[src/rtl/ahb2apb2_bridge_if.sv]
// Bus bundles for the AHB-Lite to APB bridge: an AHB-Lite bundle and an APB bundle,
// each with master and slave views.

interface ahb_lite_if;
  logic        hsel;
  logic [31:0] haddr;
  logic [1:0]  htrans;
  logic [2:0]  hsize;
  logic [3:0]  hprot;
  logic        hwrite;
  logic        hready;
  logic [31:0] hwdata;
  logic        hreadyout;
  logic [1:0]  hresp;
  logic [31:0] hrdata;

  modport master (
    output hsel, haddr, htrans, hsize, hprot, hwrite, hready, hwdata,
    input  hreadyout, hresp, hrdata
  );
  modport slave (
    input  hsel, haddr, htrans, hsize, hprot, hwrite, hready, hwdata,
    output hreadyout, hresp, hrdata
  );
endinterface

interface apb_if;
  logic        psel;
  logic        penable;
  logic [31:0] paddr;
  logic        pwrite;
  logic [31:0] pwdata;
  logic [3:0]  pstrb;
  logic [2:0]  pprot;
  logic [31:0] prdata;
  logic        pready;
  logic        pslverr;

  modport master (
    output psel, penable, paddr, pwrite, pwdata, pstrb, pprot,
    input  prdata, pready, pslverr
  );
  modport slave (
    input  psel, penable, paddr, pwrite, pwdata, pstrb, pprot,
    output prdata, pready, pslverr
  );
endinterface

[src/rtl/ahb2apb2_bridge.sv]
// AHB-Lite slave to APB master bridge, single clock domain, all outputs registered.
// Optional ACCESS-phase timeout enabled by defining APB2_BRIDGE_TIMEOUT_EN.

module ahb2apb2_bridge #(
  parameter int unsigned TIMEOUT_CYCLES = 256
) (
  input  logic      apb2_root_clk,
  input  logic      apb2_root_rst,
  ahb_lite_if.slave ahb,
  apb_if.master     apb
);

  typedef enum logic [2:0] {
    IDLE   = 3'd0,
    SAMPLE = 3'd1,
    SETUP  = 3'd2,
    ACCESS = 3'd3,
    DONE   = 3'd4,
    ERR1   = 3'd5,
    ERR2   = 3'd6
  } state_t;

  state_t      state_r;
  logic [31:0] addr_r;
  logic        write_r;
  logic [2:0]  size_r;
  logic [1:0]  prot_r;
  logic        hreadyout_r;
  logic [1:0]  hresp_r;
  logic [31:0] hrdata_r;
  logic        psel_r;
  logic        penable_r;
  logic [31:0] paddr_r;
  logic        pwrite_r;
  logic [31:0] pwdata_r;
  logic [3:0]  pstrb_r;
  logic [2:0]  pprot_r;
  logic        accept_s;
  logic        unused_s;

`ifdef APB2_BRIDGE_TIMEOUT_EN
  localparam logic [15:0] TIMEOUT_LAST = 16'(TIMEOUT_CYCLES - 32'd1);
  logic [15:0] cnt_r;
`else
  logic [31:0] unused_timeout_s;
  assign unused_timeout_s = 32'(TIMEOUT_CYCLES);
`endif

  function automatic logic [3:0] strobe_f(input logic write, input logic [2:0] size,
                                           input logic [1:0] addr_lo);
    logic [3:0] strb;
    strb = 4'b0000;
    if (write) begin
      case (size)
        3'd0:    strb = 4'b0001 << addr_lo;
        3'd1:    strb = 4'b0011 << {addr_lo[1], 1'b0};
        3'd2:    strb = 4'b1111;
        default: strb = 4'b0000;
      endcase
    end else begin
      strb = 4'b0000;
    end
    return strb;
  endfunction

  assign accept_s = ahb.hsel & ahb.hready & ahb.htrans[1] &
                    ((state_r == IDLE) | (state_r == DONE) | (state_r == ERR2));
  assign unused_s = &{1'b0, ahb.htrans[0], ahb.hprot[3:2]};

  // Transfer sequencer: AHB acceptance, APB setup/access, response generation
  always_ff @(posedge apb2_root_clk or posedge apb2_root_rst) begin
    if (apb2_root_rst) begin
      state_r     <= IDLE;
      addr_r      <= 32'h0000_0000;
      write_r     <= 1'b0;
      size_r      <= 3'd0;
      prot_r      <= 2'b00;
      hreadyout_r <= 1'b1;
      hresp_r     <= 2'b00;
      hrdata_r    <= 32'h0000_0000;
      psel_r      <= 1'b0;
      penable_r   <= 1'b0;
      paddr_r     <= 32'h0000_0000;
      pwrite_r    <= 1'b0;
      pwdata_r    <= 32'h0000_0000;
      pstrb_r     <= 4'b0000;
      pprot_r     <= 3'b000;
`ifdef APB2_BRIDGE_TIMEOUT_EN
      cnt_r       <= 16'd0;
`endif
    end else begin
      case (state_r)
        IDLE, DONE, ERR2: begin
          hresp_r <= 2'b00;
          if (accept_s) begin
            state_r     <= SAMPLE;
            hreadyout_r <= 1'b0;
            addr_r      <= ahb.haddr;
            write_r     <= ahb.hwrite;
            size_r      <= ahb.hsize;
            prot_r      <= ahb.hprot[1:0];
          end else begin
            state_r     <= IDLE;
            hreadyout_r <= 1'b1;
          end
        end
        SAMPLE: begin
          // hwdata belongs to the data phase, so it is valid only now
          if (write_r) begin
            pwdata_r <= ahb.hwdata;
          end
          if (size_r >= 3'd3) begin
            state_r <= ERR1;
            hresp_r <= 2'b01;
          end else begin
            state_r   <= SETUP;
            psel_r    <= 1'b1;
            penable_r <= 1'b0;
            paddr_r   <= addr_r;
            pwrite_r  <= write_r;
            pstrb_r   <= strobe_f(write_r, size_r, addr_r[1:0]);
            pprot_r   <= {~prot_r[0], 1'b0, prot_r[1]};
          end
        end
        SETUP: begin
          state_r   <= ACCESS;
          penable_r <= 1'b1;
`ifdef APB2_BRIDGE_TIMEOUT_EN
          cnt_r     <= 16'd0;
`endif
        end
        ACCESS: begin
          if (apb.pready) begin
            psel_r    <= 1'b0;
            penable_r <= 1'b0;
            if (apb.pslverr) begin
              state_r <= ERR1;
              hresp_r <= 2'b01;
            end else begin
              state_r     <= DONE;
              hreadyout_r <= 1'b1;
              hresp_r     <= 2'b00;
              if (!write_r) begin
                hrdata_r <= apb.prdata;
              end
            end
`ifdef APB2_BRIDGE_TIMEOUT_EN
          end else if (cnt_r == TIMEOUT_LAST) begin
            psel_r    <= 1'b0;
            penable_r <= 1'b0;
            state_r   <= ERR1;
            hresp_r   <= 2'b01;
          end else begin
            cnt_r <= cnt_r + 16'd1;
`endif
          end
        end
        ERR1: begin
          state_r     <= ERR2;
          hreadyout_r <= 1'b1;
        end
        default: begin
          state_r     <= IDLE;
          hreadyout_r <= 1'b1;
          hresp_r     <= 2'b00;
          psel_r      <= 1'b0;
          penable_r   <= 1'b0;
        end
      endcase
    end
  end

  assign ahb.hreadyout = hreadyout_r;
  assign ahb.hresp     = hresp_r;
  assign ahb.hrdata    = hrdata_r;
  assign apb.psel      = psel_r;
  assign apb.penable   = penable_r;
  assign apb.paddr     = paddr_r;
  assign apb.pwrite    = pwrite_r;
  assign apb.pwdata    = pwdata_r;
  assign apb.pstrb     = pstrb_r;
  assign apb.pprot     = pprot_r;

endmodule

[src/flat_wrapper.sv]
// flat-port wrapper written by rule: the top's interface ports become plain ports
module ahb2apb2_bridge_flat 
#(
  parameter int unsigned TIMEOUT_CYCLES = 256
)
  (apb2_root_clk, apb2_root_rst, ahb_hsel, ahb_haddr, ahb_htrans, ahb_hsize, ahb_hprot, ahb_hwrite, ahb_hready, ahb_hwdata, ahb_hreadyout, ahb_hresp, ahb_hrdata, apb_psel, apb_penable, apb_paddr, apb_pwrite, apb_pwdata, apb_pstrb, apb_pprot, apb_prdata, apb_pready, apb_pslverr);
  ahb_lite_if ahb_i ();
  apb_if apb_i ();
  input  logic apb2_root_clk;
  input  logic apb2_root_rst;
  input wire logic [$bits(ahb_i.hsel)-1:0] ahb_hsel;
  input wire logic [$bits(ahb_i.haddr)-1:0] ahb_haddr;
  input wire logic [$bits(ahb_i.htrans)-1:0] ahb_htrans;
  input wire logic [$bits(ahb_i.hsize)-1:0] ahb_hsize;
  input wire logic [$bits(ahb_i.hprot)-1:0] ahb_hprot;
  input wire logic [$bits(ahb_i.hwrite)-1:0] ahb_hwrite;
  input wire logic [$bits(ahb_i.hready)-1:0] ahb_hready;
  input wire logic [$bits(ahb_i.hwdata)-1:0] ahb_hwdata;
  output wire logic [$bits(ahb_i.hreadyout)-1:0] ahb_hreadyout;
  output wire logic [$bits(ahb_i.hresp)-1:0] ahb_hresp;
  output wire logic [$bits(ahb_i.hrdata)-1:0] ahb_hrdata;
  output wire logic [$bits(apb_i.psel)-1:0] apb_psel;
  output wire logic [$bits(apb_i.penable)-1:0] apb_penable;
  output wire logic [$bits(apb_i.paddr)-1:0] apb_paddr;
  output wire logic [$bits(apb_i.pwrite)-1:0] apb_pwrite;
  output wire logic [$bits(apb_i.pwdata)-1:0] apb_pwdata;
  output wire logic [$bits(apb_i.pstrb)-1:0] apb_pstrb;
  output wire logic [$bits(apb_i.pprot)-1:0] apb_pprot;
  input wire logic [$bits(apb_i.prdata)-1:0] apb_prdata;
  input wire logic [$bits(apb_i.pready)-1:0] apb_pready;
  input wire logic [$bits(apb_i.pslverr)-1:0] apb_pslverr;
  assign ahb_i.hsel = ahb_hsel;
  assign ahb_i.haddr = ahb_haddr;
  assign ahb_i.htrans = ahb_htrans;
  assign ahb_i.hsize = ahb_hsize;
  assign ahb_i.hprot = ahb_hprot;
  assign ahb_i.hwrite = ahb_hwrite;
  assign ahb_i.hready = ahb_hready;
  assign ahb_i.hwdata = ahb_hwdata;
  assign ahb_hreadyout = ahb_i.hreadyout;
  assign ahb_hresp = ahb_i.hresp;
  assign ahb_hrdata = ahb_i.hrdata;
  assign apb_psel = apb_i.psel;
  assign apb_penable = apb_i.penable;
  assign apb_paddr = apb_i.paddr;
  assign apb_pwrite = apb_i.pwrite;
  assign apb_pwdata = apb_i.pwdata;
  assign apb_pstrb = apb_i.pstrb;
  assign apb_pprot = apb_i.pprot;
  assign apb_i.prdata = apb_prdata;
  assign apb_i.pready = apb_pready;
  assign apb_i.pslverr = apb_pslverr;
  ahb2apb2_bridge #(.TIMEOUT_CYCLES(TIMEOUT_CYCLES)) u_core (.apb2_root_clk(apb2_root_clk), .apb2_root_rst(apb2_root_rst), .ahb(ahb_i), .apb(apb_i));
endmodule
[config.mk]
export PLATFORM = asap7
export DESIGN_NAME = ahb2apb2_bridge_flat
export DESIGN_NICKNAME = d
export VERILOG_FILES = /design/src/rtl/ahb2apb2_bridge_if.sv /design/src/rtl/ahb2apb2_bridge.sv /design/src/flat_wrapper.sv
export SDC_FILE = /design/constraint.sdc
export NUM_CORES = 1
export LEC_CHECK = 0
export ABC_AREA = 0
export BUFFER_PORTS_ARGS = -buffer_cell BUFx4_ASAP7_75t_R
export CAP_MARGIN = 20
export CORE_UTILIZATION = 53
export CORNER = TC
export CTS_CLUSTER_SIZE = 20
export DETAILED_ROUTE_END_ITERATION = 12
export PLACE_DENSITY = 0.78
export SKIP_CTS_REPAIR_TIMING = 1
export SYNTH_ARGS = -nofsm -noshare
export SYNTH_HDL_FRONTEND = slang
export SYNTH_SLANG_ARGS = --single-unit
[constraint.sdc]
# times in ps, capacitances in fF
create_clock -name apb2_root_clk -period 700 [get_ports apb2_root_clk]
set_input_delay 70 -clock apb2_root_clk [delete_from_list [all_inputs] [get_ports apb2_root_clk]]
set_output_delay 70 -clock apb2_root_clk [all_outputs]
set_load 10 [all_outputs]
After elaboration in Yosys (flattened, before gate mapping):

Index checks and enable logic that the tools add are counted.
W data, S select, Z words.

* bitwise logic cells: 13
* reductions and logical operators: 15
* equal/unequal tests: 12
* order comparisons: 1
* shifts and indexed selects: 2
* multiplexer cells: 20

Operators by type and width (count)
* $pmux W3 S5: 1
* $pmux W4 S3: 1
* $reduce_and A3 Y1: 4
* $eq A3 B2 Y1 const B: 3
* $eq A3 B3 Y1 const B: 3
* $mux W1: 9
* $not A1 Y1: 8
* $eq A3 B1 Y1 const B: 2
* $logic_not A3 Y1: 2
* $mux W3: 2
* $ne A2 B2 Y1 const B: 3
* $pmux W1 S3: 2
* $pmux W2 S3: 1
* $reduce_and A2 Y1: 3
* $reduce_or A5 Y1: 1
* $mux W2: 2
* $mux W4: 1
* $pmux W1 S4: 1
* $reduce_and A4 Y1: 1
* $reduce_or A2 Y1: 2
* $reduce_or A4 Y1: 1
* $shl A1 B2 Y4 const A: 1
* $shl A2 B2 Y4 const A: 1
* $and A1 B1 Y1: 3
* other kinds (4): 5

* word-level logic and storage cells: 78
* output and inout bits: 109
* bits in registers: 149
* input bits: 112

Longest topological paths before layout:

Gate-level depths: netlist of the first run.

* depth in word-level cells: 6
* mapped depth: 6

Least setup slack after synthesis of the first run:

OpenSTA, ideal clock, no wires.

* path type: reg2reg
* start point: register u_core.state_r[0]
* end point: register u_core.paddr_r[21], in the netlist u_core.apb.paddr[21]
* clock period less this slack: 246.8 ps
* buffers on the path: 2
* cell stages (with the launch flop): 6
* library setup time: 20.0 ps
* slack: 453.2 ps
* arrival time: 226.7 ps
* cell sequence: DFFASRHQNx1 INVx1 AND4x1 BUFx6f BUFx4f OA21x2

* cells in the longest elaborated chain, start to end: 2

RTL lines
* from (decl): line ahb2apb2_bridge.sv:23 `state_t state_r;`
* from (signal assigned): line ahb2apb2_bridge.sv:73 `state_r <= IDLE;`
* from (signal assigned): line ahb2apb2_bridge.sv:96 `state_r <= SAMPLE;`
* from (signal assigned): line ahb2apb2_bridge.sv:103 `state_r <= IDLE;`
* $eq A3 B1 Y1: line ahb2apb2_bridge.sv:92 `case (state_r)`
* $reduce_and A2 Y1 (no line)
* to (signal assigned): line ahb2apb2_bridge.sv:119 `paddr_r <= addr_r;`
* to (decl): line ahb2apb2_bridge.sv:33 `logic [31:0] paddr_r;`

Every way passes these cells.
A chain may end at the register's enable or synchronous reset.

Worst setup path after layout of the first run:

* start point: register u_core.state_r[1]
* end point: register u_core.pwdata_r[30], in the netlist u_core.apb.pwdata[30]

* cells in the longest elaborated chain, start to end: 2

RTL lines
* $eq A3 B1 Y1: line ahb2apb2_bridge.sv:92
* $reduce_and A2 Y1 (no line)
* to (signal assigned): line ahb2apb2_bridge.sv:110 `pwdata_r <= ahb.hwdata;`
* to (decl): line ahb2apb2_bridge.sv:35 `logic [31:0] pwdata_r;`

Every way passes these cells.

==> results of run 1 <==
==> synthesized netlist by cell type <==
master	instances	area, sq um
AND2x2	4	0.350
AND4x1	3	0.306
AO211x2	1	0.233
AO21x1	5	0.437
AO221x1	1	0.146
AO22x1	1	0.131
AO32x1	2	0.233
AOI21x1	1	0.117
BUFx2	10	0.729
BUFx3	11	0.962
BUFx4f	1	0.117
BUFx6f	14	2.04
DFFASRHQNx1	148	56.1
INVx1	115	5.03
INVx3	1	0.0729
NAND2x1	102	8.92
NAND2x2	1	0.146
NAND3x1	1	0.160
NOR2x2	1	0.146
OA211x2	1	0.117
OA21x2	142	14.5
OAI21x1	3	0.350
OAI22x1	4	0.583
OR2x2	5	0.437
OR3x1	33	2.89
OR4x1	2	0.204
OR4x2	1	0.117
TIEHIx1	1	0.0437
TIELOx1	1	0.0437
==> report_power, final <==
part           internal (mW)  switching [mW]  total, mW  leakage (nW)
registers              0.440          0.0758      0.516          27.3
logic                  0.333           0.527      0.859          57.7
clock network          0.144          0.0931      0.237          7.60
==> through the flow <==
stage | power (mW) | instance area [sq um] | setup slack [ps] | util, %
after floorplan | 1.18 | 102 | 67.1 | -
after global placement | 1.37 | 124 | 319 | 69.7
after detailed placement | 1.38 | 124 | 314 | 69.7
after CTS | 1.62 | 129 | 310 | 72.7
after global routing | 1.66 | 129 | 293 | 72.7
final | 1.61 | 129 | 301 | 72.7
==> metal layers <==
metal	global-route usage [%]	vias to the layer above
M1	-	2474
M2	22.0	3548
M3	19.1	471
M4	4.71	138
M5	5.00	0
M6	0	0
M7	0	-
==> final cells by class <==
class                           count  area, sq um
Inverter                          116         5.15
Timing Repair Buffer              219         22.4
Sequential cell                   148         56.1
Tap cell                           98         2.86
Multi-Input combinational cell    314         30.5
Tie cell                          150         6.56
Fill cell                         955         48.4
Clock buffer                       26         4.86
Clock inverter                      5        0.423
==> worst min-delay path by stage <==
stage / endpoint / slack [ps]
6_report: u_core.addr_r[12]$_DFFE_PP0P_ / 14
5_1_grt: u_core.addr_r[12]$_DFFE_PP0P_ / 10
4_1_cts: u_core.addr_r[17]$_DFFE_PP0P_ / 15
3_5_place_dp: u_core.apb.pstrb[0]$_DFFE_PP0P_ / 57
3_3_place_gp: u_core.apb.pstrb[0]$_DFFE_PP0P_ / 57
2_1_floorplan: u_core.apb.pstrb[0]$_DFFE_PP0P_ / 55
==> cell families (layout without fill, tap and decap cells) <==
family	Yosys count	in the layout
AND/OR/NAND/NOR	153	153
flip-flops	148	148
AO/OA/AOI/OAI	161	161
other	2	150
buffers and inverters	152	366
==> cell usage in the layout (no fill, tap or decap), drive strengths merged, types with 2 or more instances in the layout <==
cell type | netlist | final
NAND2 | 103 | 103
TIEHI | 1 | 148
OA21 | 142 | 142
AO21 | 5 | 5
INV | 116 | 121
OR3 | 33 | 33
TIELO | 1 | 2
DFFASRHQN | 148 | 148
AND4 | 3 | 3
OR4 | 3 | 3
AND2 | 4 | 4
OAI22 | 4 | 4
AO32 | 2 | 2
OR2 | 5 | 5
BUF | 36 | 245
OAI21 | 3 | 3
==> state kept, by name (all words and copies together) (netlist names), 2 cells and up <==
signal             cells
u_core.size_r          3
u_core.apb.pwdata     32
u_core.apb.pprot       2
u_core.ahb.hrdata     32
u_core.apb.pstrb       4
u_core.addr_r         32
u_core.apb.paddr      32
u_core.prot_r          2
u_core.state_r         3
==> results.py, run 1 <==
metrics = {
    "status": {
        "outcome": "complete, no violations",
    },
    "routing": {
        "route.detailed.wl_per_inst_um": 1.81,
        "routedLengthm2_um": 673,
        "antenna_viol_nets_final": 0,
        "number_of_drc_violations_after_detailed_routing_iteration_0": 197,
        "route.vias.total": 6631,
        "routed-wl-m3_um": 912,
        "post-route-drc-count": 0,
        "firstDrtPassIters": 4,
        "vias_per_cell": 6.16,
        "routed_wirelength_um": 1950,
        "top_layer_used": "M5",
        "m4RoutedLength_um": 226,
    },
    "sta": {
        "final_critical_path_share_of_the_clock_period_pct": 57.1,
        "max_freq_mhz": 2500,
        "setup_violations": 0,
        "tns_ps": 0,
        "finalClockSkew_ps": 7.69,
        "max_slew_headroom_pct": 7.10,
        "finalHoldWorstSlack_ps": 13.6,
        "finalHoldViolCount": 0,
        "grt_setup_unrepaired": "no",
        "finalWorstPathRequiredPeriod_ps": 399,
        "timing_worst_slew_pin_value_ps": 297,
        "timing.final.max_slew_violations": 0,
    },
    "floorplan": {
        "die_x_um": 15.4,
        "die_height_um": 15.4,
        "fp-row-count": 49,
        "start_util_pct": 54.0,
        "top_level_ports": 221,
        "core-area_sq_um": 177,
        "die-area_sq_um": 238,
    },
    "synthesis": {
        "synth.cell_area_sq_um": 95.7,
        "yosys_cell_types": 29,
        "avgSynthCellArea_sq_um": 0.155,
        "yosysSeqAreaShare_pct": 58.6,
        "post_synth_xor_area_fraction_pct": 0,
        "synth-adder-area-share_pct": 0,
        "synth_compound_area_share_pct": 17.6,
        "largest_family_of_logic_cells_by_synthesized_area": "compound AO/OA/AOI/OAI gates",
        "synthesis.yosys.warnings": 1,
        "synth_simple_gate_area_share_pct": 14.3,
        "synthesis.instances": 616,
        "synth_seq_cells": 148,
    },
    "cts": {
        "cts-htree-levels": 4,
        "insertion_delay_ps": 85,
        "max-clock-path-buffers": 2,
        "clk_root_buffer_cell": "BUFx4",
        "clock_tree_from_tritoncts": "built",
        "cts.sinks": 148,
        "clock_pin_slew_on_the_worst_setup_and_hold_paths_ps": 16,
        "cts_made_buffers": 17,
    },
    "worst_setup_path": {
        "r2r.worst_path.cells": 5,
        "critical_path.reg2reg.endpoint": "u_core.apb.pwdata[30]$_DFFE_PP0P_",
        "worst_setup_path_startpoint": "u_core.state_r[1]$_DFFE_PP0P_",
        "r2r_start": "u_core.state_r[1]$_DFFE_PP0P_",
        "rrSetupSlack_ps": 301,
        "crit_fanout": 39,
        "timing.critical_path.cells": "INVx1 > OR4x1 > BUFx6f > NAND2x1 > OA21x2",
        "worst-endpoint-arrival_ps": 460,
        "setup.worst_path.class": "register to register",
        "endpoint_kind": "register",
        "critical_path.startpoint_type": "register",
        "crit_buf_inv": 2,
        "data_required_critical_path_ps": 761,
        "critical_path.slowest_cell": "OR4x1",
        "cell_family_contributing_the_most_delay_on_the_critical_path": "simple AND/OR/NAND/NOR gates",
        "cp_num_cells": 5,
        "worstSetupEndpoint": "u_core.apb.pwdata[30]$_DFFE_PP0P_",
        "critical_path.max_stage_delay_ps": 121,
    },
    "min_path": {
        "min-delay-path-class": "input port to register",
        "worst_hold_startpoint": "ahb_haddr[12]",
        "min_delay_path_depth": 2,
    },
    "place": {
        "buffer_ports.inserted": 215,
        "dp.cells": 1045,
        "post-dp-hpwl_um": 1420,
        "place_congestion": 0.579,
    },
    "finish": {
        "drive_above_1_share_pct": 41.7,
        "nNetsFinal": 1078,
        "area_delta_synth_final_pct": 34.7,
        "n_antenna_cell": 0,
        "finish.cell_count_without_fillers": 1076,
    },
    "power": {
        "power.ir.vdd_worst_uv": 3300,
        "cellLeakagePower_nw": 92.6,
        "powerDensity_nw_per_um2": 12500,
    },
    "global_route": {
        "overflow": 0,
        "first_global_vias": 6408,
        "global_route_wire_length_before_repair_um": 3180,
        "grt_start_max_net_pins": 91,
        "grt_usage_pct": 10.2,
    },
    "run": {
        "timing.max_cap.violations": 0,
    },
}
Note: power is estimated with default switching activity, not from simulation.
==> run 2, diff against run 1 <==
--- a/config.mk
+++ b/config.mk
@@ -5,14 +5,14 @@
 export SDC_FILE = /design/constraint.sdc
 export NUM_CORES = 1
 export LEC_CHECK = 0
-export ABC_AREA = 0
+export ABC_AREA = 1
 export BUFFER_PORTS_ARGS = -buffer_cell BUFx4_ASAP7_75t_R
 export CAP_MARGIN = 20
-export CORE_UTILIZATION = 53
+export CORE_UTILIZATION = 48
 export CORNER = TC
 export CTS_CLUSTER_SIZE = 20
 export DETAILED_ROUTE_END_ITERATION = 12
-export PLACE_DENSITY = 0.78
+export PLACE_DENSITY = 0.74
 export SKIP_CTS_REPAIR_TIMING = 1
 export SYNTH_ARGS = -nofsm -noshare
 export SYNTH_HDL_FRONTEND = slang
==> constraint.sdc (replaced) <==
# times in ps, capacitances in fF
create_clock -name apb2_root_clk -period 362 [get_ports apb2_root_clk]
set_input_delay 36.2 -clock apb2_root_clk [delete_from_list [all_inputs] [get_ports apb2_root_clk]]
set_output_delay 36.2 -clock apb2_root_clk [all_outputs]
set_load 10 [all_outputs]
==> results.py, run 2 <==
metrics = {
    "status": {
        "outcome": "complete, no violations",
    },
    "synthesis": {
        "async_flop_share_pct": 100,
        "synthesis.yosys.warnings": 1,
        "post_synth_xor_area_fraction_pct": 0,
        "synthesis.instances": 638,
        "synth-adder-area-share_pct": 0,
        "avgSynthCellArea_sq_um": 0.152,
        "yosys_cell_types": 26,
        "synth_top_cell_by_area": "DFFASRHQNx1",
        "largest_family_of_logic_cells_by_synthesized_area": "simple AND/OR/NAND/NOR gates",
        "ys_top_cells_by_area": "DFFASRHQNx1 58%, AO21x1 7.0%, NOR2x1 6.6%, INVx1 5.5%, OAI21x1 5.2%",
        "synth_most_common_cell": "DFFASRHQNx1",
        "synth_compound_area_share_pct": 15.8,
        "synth_seq_cells": 148,
        "yosysSeqAreaShare_pct": 57.8,
        "netlist_top_cells_count": "148 x DFFASRHQNx1, 121 x INVx1, 78 x AO21x1, 73 x NOR2x1, 47 x AND3x1",
        "synthFlopType": "DFFASRHQNx1",
        "synth.cell_area_sq_um": 97.1,
        "yosys.area.top_type_share_pct": 57.8,
        "synth_simple_gate_area_share_pct": 16.2,
    },
    "sta": {
        "timing.final.max_slew_violations": 0,
        "final_critical_path_share_of_the_clock_period_pct": 85.7,
        "timing_worst_slew_pin_value_ps": 186,
        "timing.final.ws_setup_ps": 51.6,
        "finalHoldViolCount": 0,
        "max_slew_headroom_pct": 42.0,
        "finalHoldWorstSlack_ps": 4.65,
        "finalClockSkew_ps": 4.75,
        "tns_ps": 0,
        "setup_violations": 0,
        "finalWorstPathRequiredPeriod_ps": 310,
        "grt_setup_unrepaired": "no",
        "max_freq_mhz": 3220,
    },
    "worst_setup_path": {
        "setup.worst_path.class": "register to register",
        "data_required_critical_path_ps": 426,
        "endpoint_kind": "register",
        "worst-endpoint-arrival_ps": 374,
        "critical_path.startpoint_type": "register",
        "crit_fanout": 23,
    },
    "power": {
        "cellLeakagePower_nw": 105,
        "power.ir.vdd_worst_uv": 5610,
        "powerDensity_nw_per_um2": 21000,
        "totalPowerFinal_mw": 3.02,
    },
    "global_route": {
        "first_global_vias": 6310,
        "global_route_wire_length_before_repair_um": 3080,
        "grt_usage_pct": 9.06,
        "overflow": 0,
        "grt_start_max_net_pins": 70,
    },
    "finish": {
        "nNetsFinal": 1283,
        "n_antenna_cell": 0,
        "fillCellCount": 976,
        "mostFrequentLayoutCell": "BUFx4",
        "layout_common_cells": "216 x BUFx4, 169 x BUFx2, 148 x DFFASRHQNx1, 148 x TIEHIx1, 120 x INVx1",
        "area_delta_synth_final_pct": 48.0,
        "finish.cell_count_without_fillers": 1288,
        "drive_above_1_share_pct": 39.9,
    },
    "floorplan": {
        "die_x_um": 16.2,
        "start_util_pct": 48.9,
        "die_height_um": 16.2,
        "fp-row-count": 52,
        "top_level_ports": 221,
        "die-area_sq_um": 263,
        "core-area_sq_um": 199,
    },
    "cts": {
        "max-clock-path-buffers": 2,
        "cts_made_buffers": 17,
        "clock_pin_slew_on_the_worst_setup_and_hold_paths_ps": 16,
        "insertion_delay_ps": 83,
        "cts-htree-levels": 4,
        "clock_tree_from_tritoncts": "built",
        "clk_root_buffer_cell": "BUFx4",
        "cts.sinks": 148,
    },
    "place": {
        "place_congestion": 0.556,
        "post-dp-hpwl_um": 1450,
        "buffer_ports.inserted": 215,
        "dp.cells": 1087,
        "preCtsSetupSlack_ps": 58.8,
    },
    "routing": {
        "vias_per_cell": 5.73,
        "firstDrtPassIters": 4,
        "route.vias.total": 7376,
        "antenna_viol_nets_final": 0,
        "route.detailed.wl_per_inst_um": 1.60,
        "routed_wirelength_um": 2060,
        "number_of_drc_violations_after_detailed_routing_iteration_0": 167,
        "post-route-drc-count": 0,
    },
    "min_path": {
        "min-delay-path-class": "input port to register",
    },
    "run": {
        "timing.max_cap.violations": 0,
    },
}
## run 2: final cells by class
class | instances | area, sq um | area share [%]
repair buffers | 399 | 36.0 | 25.0
well taps | 104 | 3.03 | 2.11
multi-input cells | 330 | 31.1 | 21.6
flip-flops and latches | 148 | 56.1 | 39.0
tie cells | 150 | 6.56 | 4.57
inverters | 125 | 5.66 | 3.94
clock buffers | 20 | 3.92 | 2.73
clock inverters | 12 | 1.37 | 0.954
## run 2: layer usage
metal,part of all wire [%],up-vias,track usage [%],wire length [um]
M4,11,143,4.11,217
M3,49,487,16.7,1020
M7,0,-,0,0
M2,34,3860,19.6,708
M5,5.7,0,4.78,117
M6,0,0,0,0
M1,-,2886,-,-
## run 2: kinds of logic after synthesis
family                 Yosys count
AND/OR/NAND/NOR                175
buffers and inverters          158
AO/OA/AOI/OAI                  155
flip-flops                     148
other                            2
## run 2: path summary, 6_finish.rpt
| kind | from | slack [ps] | end | cells past startpoint |
|---|---|---|---|---|
| max in group asynchronous | apb2_root_rst | 213 | u_core.apb.paddr[4]$_DFFE_PP0P_ | 5 |
| worst max register to register | u_core.state_r[2]$_DFFE_PP0P_ | 52 | u_core.addr_r[5]$_DFFE_PP0P_ | 8 |
| worst min register to register | u_core.ahb.hrdata[25]$_DFFE_PP0P_ | 56 | u_core.ahb.hrdata[25]$_DFFE_PP0P_ | 1 |
| worst min-delay path | apb_pslverr | 5 | u_core.ahb.hresp[0]$_DFFE_PP0P_ | 4 |
| worst max-delay path | u_core.state_r[2]$_DFFE_PP0P_ | 52 | u_core.addr_r[5]$_DFFE_PP0P_ | 8 |
| min in group asynchronous | apb2_root_rst | 18 | u_core.apb.pwdata[27]$_DFFE_PP0P_ | 4 |
## run 2: stage by stage
stage               utilization (%)  instance area (sq um)
finish                         72.3                    144
global route                   72.3                    144
CTS                            66.1                    131
detailed placement             63.5                    126
global placement               63.5                    126
floorplan                         -                    104
## run 2: worst max-delay path, stage by stage (launching register included)
cell and delay (ps):
DFFASRHQNx1 80, INVx3 20, OAI21x1 26, INVx3 22, NAND2x2 30, INVx5 30, BUFx3 41, NOR2x1 14
AO21x2 18
## run 2: power by group
part / switching [mW] / internal, mW
logic: 1.04 / 0.585
registers: 0.139 / 0.805
clock network: 0.203 / 0.241
==> run 3, diff against run 2 <==
==> constraint.sdc (replaced) <==
# times in ps, capacitances in fF
create_clock -name apb2_root_clk -period 280 [get_ports apb2_root_clk]
set_input_delay 28 -clock apb2_root_clk [delete_from_list [all_inputs] [get_ports apb2_root_clk]]
set_output_delay 28 -clock apb2_root_clk [all_outputs]
set_load 10 [all_outputs]
==> results.py, run 3 (same netlist as run 2, synthesis figures left out) <==
metrics = {
    "routing": {
        "route.vias.total": 7695,
        "routedLengthm2_um": 720,
        "antenna_viol_nets_final": 0,
        "firstDrtPassIters": 4,
        "m4RoutedLength_um": 226,
        "routed-wl-m3_um": 1050,
        "route.detailed.wl_per_inst_um": 1.60,
        "post-route-drc-count": 0,
        "number_of_drc_violations_after_detailed_routing_iteration_0": 196,
        "routed_wirelength_um": 2120,
        "vias_per_cell": 5.80,
    },
    "sta": {
        "final_critical_path_share_of_the_clock_period_pct": 96.0,
        "grt_setup_unrepaired": "no",
        "setup_violations": 0,
        "tns_ps": 0,
        "finalClockSkew_ps": 5.64,
        "max_freq_mhz": 3720,
        "finalHoldWorstSlack_ps": 4.23,
        "finalWorstPathRequiredPeriod_ps": 269,
        "max_slew_headroom_pct": 60.3,
        "timing.final.max_slew_violations": 0,
        "finalHoldViolCount": 0,
        "timing_worst_slew_pin_value_ps": 127,
    },
    "worst_setup_path": {
        "rrSetupSlack_ps": 11,
        "r2r_start": "u_core.state_r[2]$_DFFE_PP0P_",
        "data_required_critical_path_ps": 343,
        "setup.worst_path.class": "register to register",
        "worst-endpoint-arrival_ps": 332,
        "endpoint_kind": "register",
        "r2r.worst_path.cells": 8,
        "crit_fanout": 19,
        "critical_path.startpoint_type": "register",
        "critical_path.reg2reg.endpoint": "u_core.addr_r[12]$_DFFE_PP0P_",
    },
    "global_route": {
        "grt_start_max_net_pins": 48,
        "global_route_wire_length_before_repair_um": 3040,
        "first_global_vias": 6324,
        "global_route_hottest_layer": "M2",
        "grt_usage_pct": 8.97,
        "grt_use_m4_pct": 3.91,
        "overflow": 0,
        "globalRoutem2Util_pct": 19.9,
        "global_routing_usage_on_m3_pct": 16.4,
    },
    "place": {
        "buffer_ports.inserted": 215,
        "place_congestion": 0.555,
        "dpl_cell_area_sq_um": 127,
        "post-dp-hpwl_um": 1450,
    },
    "finish": {
        "nNetsFinal": 1323,
        "n_antenna_cell": 0,
        "layout_common_cells": "216 x BUFx4, 203 x BUFx2, 148 x DFFASRHQNx1, 148 x TIEHIx1, 120 x INVx1",
        "area_delta_synth_final_pct": 51.3,
        "mostFrequentLayoutCell": "BUFx4",
        "fillCellCount": 979,
        "final_design_area_no_fill_sq_um": 147,
        "drive_above_1_share_pct": 41.8,
    },
    "run": {
        "timing.max_cap.violations": 0,
    },
    "cts": {
        "cts_made_buffers": 17,
        "max-clock-path-buffers": 2,
        "clock_pin_slew_on_the_worst_setup_and_hold_paths_ps": 15,
        "insertion_delay_ps": 84,
        "clock_tree_from_tritoncts": "built",
        "cts.sinks": 148,
        "clk_root_buffer_cell": "BUFx4",
        "cts-htree-levels": 4,
    },
    "min_path": {
        "worst_hold_startpoint": "ahb_hwdata[18]",
        "min-delay-path-class": "input port to register",
        "min_delay_path_depth": 4,
        "worst_min_delay_path_endpoint": "u_core.apb.pwdata[18]$_DFFE_PP0P_",
    },
    "power": {
        "powerDensity_nw_per_um2": 26800,
        "cellLeakagePower_nw": 109,
        "power.ir.vdd_worst_uv": 7450,
    },
    "status": {
        "outcome": "complete, no violations",
    },
    "floorplan": {
        "die_x_um": 16.2,
        "top_level_ports": 221,
        "fp-row-count": 52,
        "die_height_um": 16.2,
        "start_util_pct": 48.9,
        "core-area_sq_um": 199,
        "die-area_sq_um": 263,
    },
}
run 3: worst max-delay path by stage:
stage | from | cells after the start | endpoint
after detailed placement | u_core.state_r[0]$_DFFE_PP0P_ | 7 | u_core.apb.pstrb[0]$_DFFE_PP0P_
after global placement | u_core.state_r[0]$_DFFE_PP0P_ | 7 | u_core.apb.pstrb[1]$_DFFE_PP0P_
final | u_core.state_r[2]$_DFFE_PP0P_ | 8 | u_core.addr_r[12]$_DFFE_PP0P_
after floorplan | u_core.state_r[2]$_DFFE_PP0P_ | 8 | u_core.addr_r[9]$_DFFE_PP0P_
after CTS | u_core.state_r[2]$_DFFE_PP0P_ | 8 | u_core.addr_r[12]$_DFFE_PP0P_
after global routing | u_core.state_r[2]$_DFFE_PP0P_ | 8 | u_core.addr_r[12]$_DFFE_PP0P_
run 3: per-layer routing:
layer | vias up | part of all wire [%]
M7 | - | 0
M6 | 0 | 0
M5 | 0 | 5.9
M4 | 144 | 11
M3 | 515 | 49
M2 | 4071 | 34
M1 | 2965 | -
run 3: per-stage QoR:
step | total power [mW] | worst slack (ps) | util, % | std cells
after global placement | 3.29 | 15.8 | 63.9 | 1093
after global routing | 4.05 | 4.41 | 73.9 | 1327
after CTS | 3.89 | 8.89 | 66.4 | 1124
final | 3.93 | 11.2 | 73.9 | 1327
after floorplan | 2.82 | 21.3 | - | 786
after detailed placement | 3.31 | 12.9 | 63.9 | 1093
run 3: power by group:
group / internal [mW] / switching [mW]
registers: 1.04 / 0.180
logic: 0.771 / 1.36
clock network: 0.345 / 0.235
run 3: layout make-up:
cell class              count  area (sq um)  area share (%)
clock buffers              25          4.65            3.17
well taps                 104          3.03            2.07
flip-flops and latches    148          56.1            38.2
inverters                 125          5.66            3.85
clock inverters             6         0.481           0.328
multi-input cells         330          31.1            21.2
repair buffers            439          39.3            26.8
tie cells                 150          6.56            4.47
run 3: worst max-delay path: stages, from the launching register on:
cell         delay (ps)
DFFASRHQNx1          72
INVx3                19
OAI21x1              24
INVx3                20
NAND2x2              20
INVx5                22
BUFx6f               33
NOR2x1               12
AO21x2               18
